**src/rtl/sequencer_pkg.sv**
```systemverilog
// Shared sequencer types: state encoding, halt causes and core-wide widths.
// SHALT is appended after SNXT so the core's default decode keeps all enables off there.
package sequencer_pkg;

  localparam int OPCODE_WIDTH = 8;
  localparam int IP_WIDTH     = 8;

  localparam logic [OPCODE_WIDTH-1:0] HALT_OPCODE = 8'hFF;

  typedef enum logic [3:0] {
    SRST   = 4'd0,
    SREAD  = 4'd1,
    SLOAD1 = 4'd2,
    SLOAD2 = 4'd3,
    SLOAD3 = 4'd4,
    SCALC  = 4'd5,
    SWRITE = 4'd6,
    SNXT   = 4'd7,
    SHALT  = 4'd8
  } sequencer_state_t;

  typedef enum logic [1:0] {
    CAUSE_NONE  = 2'd0,
    CAUSE_HALT  = 2'd1,
    CAUSE_BP    = 2'd2,
    CAUSE_FAULT = 2'd3
  } halt_cause_t;

  function automatic logic is_stall_state(input sequencer_state_t s);
    logic r;
    r = (s == SLOAD1) || (s == SLOAD2) || (s == SLOAD3) || (s == SCALC) || (s == SWRITE);
    return r;
  endfunction

  function automatic sequencer_state_t advance(input sequencer_state_t s);
    sequencer_state_t n;
    case (s)
      SLOAD1:  n = SLOAD2;
      SLOAD2:  n = SLOAD3;
      SLOAD3:  n = SCALC;
      SCALC:   n = SWRITE;
      SWRITE:  n = SNXT;
      default: n = SRST;
    endcase
    return n;
  endfunction

endpackage

```
**src/rtl/sequencer_if.sv**
```systemverilog
// Control/status bundle between host+core and the sequencer.
// master = host/core side driving controls; slave = sequencer producing state.
interface sequencer_if
  import sequencer_pkg::*;
#(
  parameter int CNT_WIDTH = 16
) ();

  logic                    run;
  logic                    step;
  logic                    halt_req;
  logic                    ram_busy;
  logic [OPCODE_WIDTH-1:0] opcode;
  logic [IP_WIDTH-1:0]     ip;
  logic                    bp_en;
  logic [IP_WIDTH-1:0]     bp_addr;
  sequencer_state_t        q;
  logic                    halted;
  logic [1:0]              halt_cause;
  logic [CNT_WIDTH-1:0]    retired;

  modport master (
    output run, step, halt_req, ram_busy, opcode, ip, bp_en, bp_addr,
    input  q, halted, halt_cause, retired
  );

  modport slave (
    input  run, step, halt_req, ram_busy, opcode, ip, bp_en, bp_addr,
    output q, halted, halt_cause, retired
  );

endinterface

```
**src/rtl/sequencer_stall_watchdog.sv**
```systemverilog
// Counts consecutive busy cycles in stall-capable states; expired fires combinationally on the
// busy cycle that brings the count to STALL_LIMIT, and the counter clears whenever the stall ends.
module sequencer_stall_watchdog #(
  parameter int STALL_LIMIT = 255
) (
  input  logic clk,
  input  logic rst,
  input  logic active,
  input  logic busy,
  output logic expired
);

  localparam int CW = $clog2(STALL_LIMIT + 1);

  logic [CW-1:0] cnt_q;
  logic [CW-1:0] cnt_d;

  always_comb begin
    expired = active && busy && (cnt_q >= CW'(STALL_LIMIT - 1));
    cnt_d   = '0;
    if (active && busy && !expired) begin
      cnt_d = cnt_q + CW'(1);
    end
  end

  always_ff @(posedge clk) begin
    if (rst) begin
      cnt_q <= '0;
    end else begin
      cnt_q <= cnt_d;
    end
  end

endmodule

```
**src/rtl/sequencer.sv**
```systemverilog
// Instruction sequencer FSM: fetch/load/calc/write/next, with run/step/halt, breakpoint and stall watchdog.
// One state per cycle, 7 cycles per instruction plus ram_busy stalls; q is registered.
module sequencer #(
  parameter int                                   CNT_WIDTH   = 16,
  parameter int                                   STALL_LIMIT = 255,
  parameter logic [sequencer_pkg::OPCODE_WIDTH-1:0] HALT_OPCODE = sequencer_pkg::HALT_OPCODE
) (
  input  logic           clk,
  input  logic           rst,
  sequencer_if.slave     bus
);

  import sequencer_pkg::*;

  sequencer_state_t     q_q, q_d;
  halt_cause_t          cause_q, cause_d;
  logic [CNT_WIDTH-1:0] retired_q, retired_d;
  logic                 step_mode_q, step_mode_d;
  logic                 halt_pend_q, halt_pend_d;
  logic                 bp_skip_q, bp_skip_d;
  logic                 wd_expired;
  logic                 bp_hit;
  logic                 halt_at_nxt;

  sequencer_stall_watchdog #(
    .STALL_LIMIT(STALL_LIMIT)
  ) u_watchdog (
    .clk     (clk),
    .rst     (rst),
    .active  (is_stall_state(q_q)),
    .busy    (bus.ram_busy),
    .expired (wd_expired)
  );

  assign bp_hit      = bus.bp_en && (bus.ip == bus.bp_addr) && !bp_skip_q;
  assign halt_at_nxt = (bus.opcode == HALT_OPCODE) || halt_pend_q || step_mode_q;

  always_comb begin
    q_d         = q_q;
    cause_d     = cause_q;
    retired_d   = retired_q;
    step_mode_d = step_mode_q;
    halt_pend_d = halt_pend_q;
    bp_skip_d   = bp_skip_q;

    if ((q_q != SRST) && (q_q != SHALT) && bus.halt_req) begin
      halt_pend_d = 1'b1;
    end

    case (q_q)
      SRST, SHALT: begin
        // run beats step; leaving SHALT arms bp_skip so we can step off the breakpoint
        if (bus.run || bus.step) begin
          q_d         = SREAD;
          step_mode_d = !bus.run;
          bp_skip_d   = (q_q == SHALT);
          cause_d     = CAUSE_NONE;
        end
      end
      SREAD: begin
        bp_skip_d = 1'b0;
        if (bp_hit) begin
          q_d     = SHALT;
          cause_d = CAUSE_BP;
        end else begin
          q_d = SLOAD1;
        end
      end
      SLOAD1, SLOAD2, SLOAD3, SCALC, SWRITE: begin
        if (wd_expired) begin
          q_d     = SHALT;
          cause_d = CAUSE_FAULT;
        end else if (!bus.ram_busy) begin
          q_d = advance(q_q);
        end
      end
      SNXT: begin
        if (retired_q != '1) begin
          retired_d = retired_q + CNT_WIDTH'(1);
        end
        if (halt_at_nxt) begin
          q_d     = SHALT;
          cause_d = CAUSE_HALT;
        end else begin
          q_d = SREAD;
        end
      end
      default: begin
        q_d = SRST;
      end
    endcase

    if ((q_d == SHALT) && (q_q != SHALT)) begin
      halt_pend_d = 1'b0;
    end
  end

  always_ff @(posedge clk) begin
    if (rst) begin
      q_q         <= SRST;
      cause_q     <= CAUSE_NONE;
      retired_q   <= '0;
      step_mode_q <= 1'b0;
      halt_pend_q <= 1'b0;
      bp_skip_q   <= 1'b0;
    end else begin
      q_q         <= q_d;
      cause_q     <= cause_d;
      retired_q   <= retired_d;
      step_mode_q <= step_mode_d;
      halt_pend_q <= halt_pend_d;
      bp_skip_q   <= bp_skip_d;
    end
  end

  assign bus.q          = q_q;
  assign bus.halted     = (q_q == SRST) || (q_q == SHALT);
  assign bus.halt_cause = cause_q;
  assign bus.retired    = retired_q;

endmodule

```
**src/flat_wrapper.sv**
```systemverilog
// flat-port wrapper written by rule: the top's interface ports become plain ports
module sequencer_flat import sequencer_pkg::*;
#(
  parameter int                                   CNT_WIDTH   = 16,
  parameter int                                   STALL_LIMIT = 255,
  parameter logic [sequencer_pkg::OPCODE_WIDTH-1:0] HALT_OPCODE = sequencer_pkg::HALT_OPCODE
)
  (clk, rst, bus_run, bus_step, bus_halt_req, bus_ram_busy, bus_opcode, bus_ip, bus_bp_en, bus_bp_addr, bus_q, bus_halted, bus_halt_cause, bus_retired);
  sequencer_if #(.CNT_WIDTH(CNT_WIDTH)) bus_i ();
  input  logic clk;
  input  logic rst;
  input wire logic [$bits(bus_i.run)-1:0] bus_run;
  input wire logic [$bits(bus_i.step)-1:0] bus_step;
  input wire logic [$bits(bus_i.halt_req)-1:0] bus_halt_req;
  input wire logic [$bits(bus_i.ram_busy)-1:0] bus_ram_busy;
  input wire logic [$bits(bus_i.opcode)-1:0] bus_opcode;
  input wire logic [$bits(bus_i.ip)-1:0] bus_ip;
  input wire logic [$bits(bus_i.bp_en)-1:0] bus_bp_en;
  input wire logic [$bits(bus_i.bp_addr)-1:0] bus_bp_addr;
  output wire logic [$bits(bus_i.q)-1:0] bus_q;
  output wire logic [$bits(bus_i.halted)-1:0] bus_halted;
  output wire logic [$bits(bus_i.halt_cause)-1:0] bus_halt_cause;
  output wire logic [$bits(bus_i.retired)-1:0] bus_retired;
  assign bus_i.run = bus_run;
  assign bus_i.step = bus_step;
  assign bus_i.halt_req = bus_halt_req;
  assign bus_i.ram_busy = bus_ram_busy;
  assign bus_i.opcode = bus_opcode;
  assign bus_i.ip = bus_ip;
  assign bus_i.bp_en = bus_bp_en;
  assign bus_i.bp_addr = bus_bp_addr;
  assign bus_q = bus_i.q;
  assign bus_halted = bus_i.halted;
  assign bus_halt_cause = bus_i.halt_cause;
  assign bus_retired = bus_i.retired;
  sequencer #(.CNT_WIDTH(CNT_WIDTH), .STALL_LIMIT(STALL_LIMIT), .HALT_OPCODE(HALT_OPCODE)) u_core (.clk(clk), .rst(rst), .bus(bus_i));
endmodule
```
**config.mk**
```make
export PLATFORM = ihp-sg13g2
export DESIGN_NAME = sequencer_flat
export DESIGN_NICKNAME = d
export VERILOG_FILES = /design/src/rtl/sequencer_pkg.sv /design/src/rtl/sequencer_if.sv /design/src/rtl/sequencer_stall_watchdog.sv /design/src/rtl/sequencer.sv /design/src/flat_wrapper.sv
export SDC_FILE = /design/constraint.sdc
export NUM_CORES = 1
export LEC_CHECK = 0
export BUFFER_PORTS_ARGS = -buffer_cell sg13g2_buf_2
export CAP_MARGIN = 0
export CORE_MARGIN = 20
export CORE_UTILIZATION = 25
export CTS_CLUSTER_SIZE = 5
export DETAILED_ROUTE_END_ITERATION = 10
export PLACE_DENSITY_LB_ADDON = 0.05
export SYNTH_ARGS = -nofsm -noshare
export SYNTH_HDL_FRONTEND = slang
export SYNTH_SLANG_ARGS = --single-unit
```
**constraint.sdc**
```tcl
create_clock -name clk -period 1.6 [get_ports clk]
set_input_delay 0 -clock clk [delete_from_list [all_inputs] [get_ports clk]]
set_output_delay 0 -clock clk [all_outputs]
set_load 0.05 [all_outputs]
```
# Yosys cells after proc, flatten, opt, wreduce, memory -nomap -nowiden
# Cells that the tools add are included.
# totals
reg_bits	33
input_bits	31
output_inout_bits	23
word_cells	73
# op_classes
add_sub_neg	2
order_cmp	1
eq_ne	17
n_mux	14
n_bitwise	1
reduce_logical	31
# op_table
operator	count
2-to-1 mux 4 bit	5
adder 16 x 1 -> 16 bit (second input constant)	1
== test 4 x 3 -> 1 bit (second input constant)	4
inequality test 16 bit (second input constant)	1
one-hot mux 4 bit (4 select lines)	1
one-hot mux 3 bit (5 select lines)	1
adder 8 x 1 -> 8 bit (second input constant)	1
== test 4 x 2 -> 1 bit (second input constant)	2
== test 4 bit (second input constant)	2
== test 8 bit	1
== test 8 bit (second input constant)	1
greater-or-equal comparator 8 bit (second input constant)	1
logical AND 1 bit	8
logical OR 1 bit	8
2-to-1 mux 2 bit	4
one-hot mux 2 bit (4 select lines)	1
nonzero test 4 bit	2
inequality test 2 x 1 -> 1 bit (second input constant)	3
AND reduction 2 bit	3
OR reduction 2 bit	3
AND reduction 5 bit	1
OR reduction 5 bit	1
== test 4 x 1 -> 1 bit (second input constant)	1
logical NOT 4 bit	1
7 further kinds	9

# Longest topological paths before layout
# Gate-level depths: netlist of the first run.
# logic_depth
word_depth	12
mapped_depth	6
mapped_depth_nobuf	5

# Hierarchy
# Synthesis of the first run repeated with hierarchy kept, for this count alone.
# unflattened
cells_unflattened	227
hier_area_um2	3601.5
# modules_own_cells
mod	instances	cells_each	area_per_inst_um2	seq_area_each_um2
sequencer	1	183	2843.1	1224.7
sequencer_stall_watchdog	1	44	758.4	391.9

# Worst setup path after synthesis of the first run
# No wires, ideal clock.
# synth_path
kind	flip-flop to flip-flop
from	register u_core.q_q[0] (netlist: u_core.bus.q[0])
to	register u_core.cause_q[1] (netlist: u_core.bus.halt_cause[1])
setup_time_ns	0.139
t_arrival_ns	1.373
t_required_ns	1.461
setup_slack_ns	0.088
path_stages_with_launch	7
n_path_buf	1
period_less_slack_ns	1.512
path_cell_list	dfrbpq_1 > buf_8 > nor3_2 > mux2_1 > a221oi_1 > o21ai_1 > a221oi_1
# synth_via
elab_chain_cells	9
elab_cells_between_ends	24
classes_between	12 x eq/ne; 1 x mux; 11 x reduce/logical
# synth_rtl
element	line	rtl
start, declared	sequencer.sv:15	sequencer_state_t q_q, q_d;
start signal, assigned	sequencer.sv:107	q_q <= q_d;
== test 4 x 2 -> 1 bit	sequencer_pkg.sv:31, sequencer.sv:50	
logical OR 1 bit (4 in series)	sequencer_pkg.sv:31	r = (s == SLOAD1) || (s == SLOAD2) || (s == SLOAD3) || (s == SCALC) || (s == SWRITE);
logical AND 1 bit (2 in series)	sequencer_stall_watchdog.sv:19	expired = active && busy && (cnt_q >= CW'(STALL_LIMIT - 1));
inequality test 2 bit (no source line)	n/a	
AND reduction 5 bit (no source line)	n/a	
end signal, assigned	sequencer.sv:108	cause_q <= cause_d;
end, declared	sequencer.sv:16	halt_cause_t cause_q, cause_d;
# Parallel ways exist; a longest one is shown, timed or not.
# A chain may end at the register's enable or synchronous reset.

# Worst setup path after layout of the first run
# layout_path
from	register u_core.retired_q[1] (netlist: u_core.bus.retired[1])
to	register u_core.retired_q[10] (netlist: u_core.bus.retired[10])
# layout_via
elab_chain_cells	2
elab_cells_between_ends	3
classes_between	1 x add/sub; 1 x eq/ne; 1 x reduce/logical
# layout_rtl
element	line	rtl
start, declared	sequencer.sv:17	logic [CNT_WIDTH-1:0] retired_q, retired_d;
start signal, assigned	sequencer.sv:109	retired_q <= retired_d;
parallel branches: the longest is 2 deep, another holds adder 16 x 1 -> 16 bit	n/a	
# Several ways; the timed one is not identified.

==> results.yml, run 1 <==
global_routing:
  grt_pass1_vias: 1783
  grt_max_degree: 9
  grt_pass1_wl_um: 11000
  gr-total-overflow: 0
  antenna_found_initial: 0
  grt_use_total_pct: 4.07
worst_setup_path:
  reg2reg_setup_slack_ps: 330
  reg2reg_depth: 5
  cp.required_ps: 1700
  path_class: "flip-flop to flip-flop"
  r2r_end: "u_core.bus.retired[10]"
  path_max_fanout: 6
  path_cells: "nand4_1, nor4_2, nand3b_1, or3_1, a21oi_1"
  startpoint_type: "flip-flop"
  r2r-start: "u_core.bus.retired[1]"
  max_stage_delay_ps: 270
  slowest_stage: "nor4_2"
  cp.arrival_ps: 1370
  cp-end-kind: "flip-flop"
cts:
  clk_pin_slew_ps: 50
  cts_setup_buffers: 0
  hold_buffers: 3
  htreeDepth: 3
  cts_made_buffers: 9
  ctsResizeCount: 0
  cts_sinks: 33
  root_buffer: "buf_4"
  max-clock-path-buffers: 2
  clk_latency_ps: 230
  tritoncts: "done"
logic_synthesis:
  syn_inst: 218
  syn-mean-instance-area_um2: 15.9
  yosysWarnings: 1
  syn_area_um2: 3460
  yosysSeqAreaShare_pct: 46.7
  synth_cell_types: 31
  synth-seq-cells: 33
timing:
  tns_ps: 0
  slew_viol_final: 0
  fanout_violations: 0
  rsz0062_at_grt: "false"
  setup_ws_ps: 331
  report.final.setup_viol: 0
  period_share_pct: 79.3
  finClkSkew_ps: 8.53
  hold_viol: 0
  whs_ps: 48.4
  max_slew_margin_pct: 85.6
  worstMarginPinSlew_ps: 361
  clock.fmax_mhz: 788
  min_period_ps: 1270
power:
  peakVddDrop_v: 0.00325
  p_per_area_nw_per_um2: 393
  leakagePower_nw: 562
floorplanning:
  start_util_pct: 26.0
  rows: 30
  die_y_um: 158
  tapCellCount: 0
  die_width_um: 158
  fp.coreArea_um2: 13300
  die_area_um2: 24800
  ioPinCount: 54
finish:
  fin_nets: 349
  multi_input_area_um2: 1710
  stdcell_area_um2: 4380
  num-fill-cells: 922
  layout_common_cells: "buf_2 (53), dfrbpq_1 (33), tiehi (33)"
  diodes: 0
  instances_no_fill: 323
  drive_gt1_share_pct: 20.1
  final_common_cell: "buf_2"
  area_growth_pct: 26.7
  regArea_um2: 1620
min_path:
  whs_endpoint: "u_core.halt_pend_q"
  hold_depth: 4
  min_from: "bus_halt_req"
  hp-class: "primary input to flip-flop"
placement:
  placed_cell_area_um2: 4160
  dp_hpwl_um: 5650
  routabilityCongestion: 0.536
  port_buffers: 53
  dp_cells: 304
  place_ws_ps: 333
drt:
  drtPass1Iterations: 4
  totalWireLength_um: 7010
  num_vias: 1662
  first_iter_violations: 61
  vias_per_cell: 5.15
  drc_errors: 0
  wire_per_inst_um: 21.7
  antenna_left: 0
status:
  outcome: "completed"
job:
  cap_viol_max_count: 0
## layer usage
metal | routed length, µm | part of all wire, % | track usage (%) | up-vias
Metal5 | 0 | 0 | 0 | -
Metal4 | 28 | 0.40 | 0 | 0
Metal3 | 3200 | 46 | 6.85 | 4
Metal2 | 3780 | 54 | 9.77 | 717
Metal1 | - | - | - | 941
## stage by stage
step | power, mW | utilization (%)
2_1_floorplan | 1.24 | -
3_3_place_gp | 1.29 | 31.3
3_5_place_dp | 1.29 | 31.3
4_1_cts | 1.75 | 33.0
5_1_grt | 1.79 | 33.0
6_report | 1.72 | 33.0
## synth_stat cells, drive strengths merged
cell type,instances,share of area (%)
a21o,1,0.37
nor4,5,1.9
nand3b,6,2.2
a22oi,1,0.31
o21ai,6,1.6
a21oi,19,5.0
nor3,10,2.8
and2,13,3.4
tiehi,1,0.21
mux2,2,1.0
or3,3,1.1
nand2b,4,1.0
and4,3,1.3
or2,4,1.0
a221oi,3,1.3
nand4,6,1.9
nand2,11,2.4
inv,11,1.7
nor2,30,6.3
buf,7,1.9
nand3,6,1.6
xor2,8,3.4
and3,4,1.5
xnor2,14,5.9
or4,2,0.84
dfrbpq,33,47
nor2b,5,1.3
## worst max-delay path, delay by kind of cell (launching register included)
| kind | cells | cell delay [ps] |
|---|---|---|
| and+or+nand+nor | 4 | 840 |
| DFF | 1 | 240 |
| AOI/OAI and AO/OA | 1 | 70 |
## power by group
group | switching [mW] | internal (mW)
registers | 0.00698 | 1.13
clock network | 0.225 | 0.219
logic | 0.0799 | 0.0630
## cells by family after synthesis
family	share of synthesized area [%]
AOI/OAI and AO/OA	8.50
DFF	46.7
other	0.210
muxes	1.05
and+or+nand+nor	30.6
buffers and inverters	3.67
xor gates and xnor gates	9.23
## layout make-up
cell class / count / share of cell area [%]
Clock buffer: 9 / 2.98
Timing Repair Buffer: 64 / 13.4
Sequential cell: 33 / 36.9
Multi-Input combinational cell: 166 / 39.0
Tie cell: 33 / 5.47
Clock inverter: 7 / 0.870
Inverter: 11 / 1.37
## state kept, by name, indices dropped and copies added, names as in the netlist
register	count
u_core.bus.halt_cause	2
u_core.bus.q	4
u_core.halt_pend_q	1
u_core.bus.retired	16
u_core.u_watchdog.cnt_q	8
u_core.step_mode_q	1
u_core.bp_skip_q	1
## worst max-delay path by stage
stage / from / endpoint / slack [ps]
after floorplan: u_core.bus.q[0] / u_core.bus.halt_cause[1] / 90
after global placement: u_core.bus.q[1] / u_core.bus.halt_cause[1] / 340
after detailed placement: u_core.u_watchdog.cnt_q[1] / u_core.bus.halt_cause[1] / 330
after CTS: u_core.bus.q[1] / u_core.bus.retired[10] / 320
after global routing: u_core.bus.retired[0] / u_core.bus.retired[10] / 190
final: u_core.bus.retired[1] / u_core.bus.retired[10] / 330
Power figures use the tool's default switching activity.
==> inputs of run 2 (changes only) <==
clock period = 1.3 ns   (was 1.6 ns; I/O delays follow)
==> results.yml, run 2 (synthesis gave the netlist of run 1 again) <==
timing:
  fanout_violations: 0
  slew_viol_final: 0
  max_slew_margin_pct: 86.2
  clock.fmax_mhz: 821
  worstMarginPinSlew_ps: 347
  min_period_ps: 1220
  finClkSkew_ps: 5.37
  period_share_pct: 93.6
  rsz0062_at_grt: "false"
  report.final.setup_viol: 0
  hold_viol: 0
worst_setup_path:
  cp.arrival_ps: 1310
  critPathLaunch: "u_core.u_watchdog.cnt_q[1]"
  r2r_end: "u_core.bus.halt_cause[1]"
  startpoint_type: "flip-flop"
  reg2reg_depth: 5
  reg2reg_setup_slack_ps: 80
  path_max_fanout: 4
  cp-end-kind: "flip-flop"
  cp.required_ps: 1390
  crit_end: "u_core.bus.halt_cause[1]"
  path_class: "flip-flop to flip-flop"
  r2r-start: "u_core.u_watchdog.cnt_q[1]"
cts:
  cts_made_buffers: 9
  ctsResizeCount: 0
  htreeDepth: 3
  root_buffer: "buf_4"
  clk_pin_slew_ps: 40
  max-clock-path-buffers: 2
  tritoncts: "done"
  cts_sinks: 33
  clk_latency_ps: 220
finish:
  drive_gt1_share_pct: 22.4
  final_util_pct: 33.5
  instances_no_fill: 330
  area_growth_pct: 28.6
  diodes: 0
  fin_nets: 356
  layout_common_cells: "buf_2 (55), tiehi (33), nor2_1 (30)"
  largest_reg_flops: 16
  final_common_cell: "buf_2"
power:
  total_power_mw: 2.11
  p_per_area_nw_per_um2: 475
  peakVddDrop_v: 0.00459
  leakagePower_nw: 563
floorplanning:
  fp.coreArea_um2: 13300
  tapCellCount: 0
  rows: 30
  ioPinCount: 54
  die_y_um: 158
  die_width_um: 158
  die_area_um2: 24800
  start_util_pct: 26.0
drt:
  wire_per_inst_um: 21.5
  first_iter_violations: 55
  antenna_left: 0
  vias_per_cell: 5.15
  drtPass1Iterations: 4
  num_vias: 1700
  totalWireLength_um: 7080
  drc_errors: 0
global_routing:
  grt_use_total_pct: 4.20
  grt_max_degree: 9
  grt_pass1_vias: 1892
  antenna_found_initial: 0
  gr-total-overflow: 0
  grt_pass1_wl_um: 11400
job:
  cap_viol_max_count: 0
placement:
  routabilityCongestion: 0.536
  port_buffers: 53
  dp_hpwl_um: 5690
  dp_cells: 309
status:
  outcome: "completed"
min_path:
  hp-class: "primary input to flip-flop"
-- run 2: cell count changes in the layout (fill, tap and decap cells not counted) --
cell	delta
dfrbpq_1	-7
dfrbpq_2	+7
buf_1	+5
buf_2	+2
-- run 2: layout make-up --
cell class / count / area [µm²]
Multi-Input combinational cell: 166 / 1710
Clock inverter: 7 / 38.1
Fill cell: 902 / 8830
Clock buffer: 9 / 131
Tie cell: 33 / 240
Sequential cell: 33 / 1630
Inverter: 11 / 59.9
Timing Repair Buffer: 71 / 642
-- run 2: worst max-delay path, stage by stage, from the launching register on --
cell and delay (ps):
dfrbpq_1 230, nand4_1 170, or4_1 240, a221oi_1 240, o21ai_1 90, a221oi_1 130
-- run 2: per-stage QoR --
| step | hold slack (ps) | instance area [µm²] | setup slack (ps) | setup TNS, ps |
|---|---|---|---|---|
| after floorplan | 117 | 3700 | -105 | -186 |
| after global routing | 37.5 | 4450 | 2.75 | 0 |
| after CTS | 29.8 | 4430 | 38.0 | 0 |
| after global placement | 199 | 4210 | 63.2 | 0 |
| final | 43.1 | 4450 | 82.7 | 0 |
| after detailed placement | 201 | 4210 | 56.4 | 0 |
-- run 2: how the worst min path moves through the flow --
stage,to,cells past startpoint,slack [ps],startpoint
6_report,u_core.halt_pend_q,4,40,bus_halt_req
5_1_grt,u_core.halt_pend_q,4,40,bus_halt_req
4_1_cts,u_core.halt_pend_q,4,30,bus_halt_req
3_5_place_dp,u_core.step_mode_q,3,200,bus_step
3_3_place_gp,u_core.step_mode_q,3,200,bus_step
2_1_floorplan,u_core.step_mode_q,2,120,bus_step
-- run 2: what timing repair did --
item	in CTS	in global routing
endpoints found under the setup margin	0	10
hold buffers	3	0
endpoints found under the hold margin	4	0
setup buffers	0	2
-- run 2: layer usage --
| metal | routed length (µm) | global-route usage, % | vias up |
|---|---|---|---|
| Metal1 | - | - | 960 |
| Metal5 | 0 | 0 | - |
| Metal2 | 3690 | 9.99 | 727 |
| Metal3 | 3320 | 7.12 | 13 |
| Metal4 | 70 | 0 | 0 |
-- run 2: power by group --
group	switching, mW	internal [mW]
combinational	0.0966	0.0791
clock	0.263	0.270
sequential	0.0110	1.39
==> inputs of run 3 (changes only) <==
GPL_TIMING_DRIVEN = 0   (was unset)
==> results.yml, run 3 (synthesis gave the netlist of run 1 again) <==
global_routing:
  grt_max_degree: 9
  antenna_found_initial: 0
  grt_pass1_wl_um: 11200
  gr-total-overflow: 0
  grt_pass1_vias: 1757
  grt_use_total_pct: 4.24
timing:
  max_slew_margin_pct: 85.4
  setup_ws_ps: 45.3
  finClkSkew_ps: 5.87
  rsz0062_at_grt: "true"
  slew_viol_final: 0
  fanout_violations: 0
  period_share_pct: 96.5
  hold_viol: 0
  clock.fmax_mhz: 797
  whs_ps: 45.0
  report.final.setup_viol: 0
  tns_ps: 0
  worstMarginPinSlew_ps: 366
  min_period_ps: 1250
worst_setup_path:
  path_max_fanout: 8
  path_class: "flip-flop to flip-flop"
  cp-end-kind: "flip-flop"
  cp.arrival_ps: 1360
  cp.required_ps: 1410
  startpoint_type: "flip-flop"
drt:
  vias_per_cell: 4.99
  first_iter_violations: 88
  drtPass1Iterations: 4
  totalWireLength_um: 7440
  wire_per_inst_um: 21.0
  antenna_left: 0
  drc_errors: 0
  num_vias: 1768
cts:
  tritoncts: "done"
  clk_pin_slew_ps: 50
  cts_made_buffers: 9
  max-clock-path-buffers: 2
  root_buffer: "buf_4"
  cts_sinks: 33
  clk_latency_ps: 230
  htreeDepth: 3
placement:
  dp_hpwl_um: 5660
  place_ws_ps: -165
  port_buffers: 52
  placed_cell_area_um2: 4220
  dp_cells: 308
  routabilityCongestion: 0.541
floorplanning:
  tapCellCount: 0
  fp.coreArea_um2: 13300
  ioPinCount: 54
  start_util_pct: 26.0
  die_width_um: 158
  die_area_um2: 24800
  rows: 30
  die_y_um: 158
job:
  cap_viol_max_count: 0
finish:
  fin_nets: 380
  diodes: 0
  layout_common_cells: "buf_2 (53), buf_1 (35), tiehi (33)"
  num-fill-cells: 927
  final_common_cell: "buf_2"
  instances_no_fill: 354
  stdcell_area_um2: 4680
  area_growth_pct: 35.5
  final_util_pct: 35.3
  drive_gt1_share_pct: 22.6
  largest_reg_flops: 16
min_path:
  hp-class: "primary input to flip-flop"
power:
  peakVddDrop_v: 0.00447
  p_per_area_nw_per_um2: 456
  leakagePower_nw: 545
  total_power_mw: 2.13
status:
  outcome: "completed"
## run 3: cell count changes in the layout (fill, tap and decap cells not counted), moves of 2 or more
cell and change:
buf_1 +22, buf_8 +3, dfrbpq_1 -3, dfrbpq_2 +3
buf_2 -2
## run 3: path summary, 6_finish.rpt
check | slack, ps | startpoint | to | cells after the start
min reg2reg | 280 | u_core.u_watchdog.cnt_q[7] | u_core.u_watchdog.cnt_q[7] | 2
max | 50 | u_core.bus.q[0] | u_core.bus.retired[5] | 8
min | 40 | bus_halt_req | u_core.halt_pend_q | 4
max reg2reg | 50 | u_core.bus.q[0] | u_core.bus.retired[5] | 8
## run 3: area by class of cell
class                           instances  area, µm²  area share (%)
Buffer                                  7       67.1            1.43
Clock buffer                            9        131            2.79
Clock inverter                          7       38.1           0.813
Inverter                               11       59.9            1.28
Multi-Input combinational cell        166       1710            36.6
Sequential cell                        33       1630            34.9
Tie cell                               33        240            5.11
Timing Repair Buffer                   88        802            17.1
## run 3: what timing repair did
action                                  4_1_cts  5_1_grt
hold endpoints to repair                      2        0
pin swaps                                     3       10
resized for setup                             1        9
setup buffers                                 5       22
hold buffers                                  3        0
gates cloned                                  0        0
endpoints found under the setup margin       12       15
## run 3: critical path: stages, from the launching register on
cell	delay, ps
dfrbpq_2	200
buf_8	70
buf_8	70
nand2_2	60
buf_1	80
nor4_1	330
nand2_1	150
nor3_1	110
nor3_1	60
## run 3: layer usage
layer / global-route usage, % / up-vias / wire [µm] / share of wire [%]
Metal1: - / 1009 / - / -
Metal2: 10.7 / 750 / 4150 / 56
Metal3: 6.72 / 9 / 3240 / 44
Metal4: 0 / 0 / 57 / 0.77
Metal5: 0 / - / 0 / 0
## run 3: power breakdown
group	internal [mW]	switching [mW]
sequential	1.39	0.00776
combinational	0.0908	0.103
clock	0.270	0.271
total	1.75	0.382
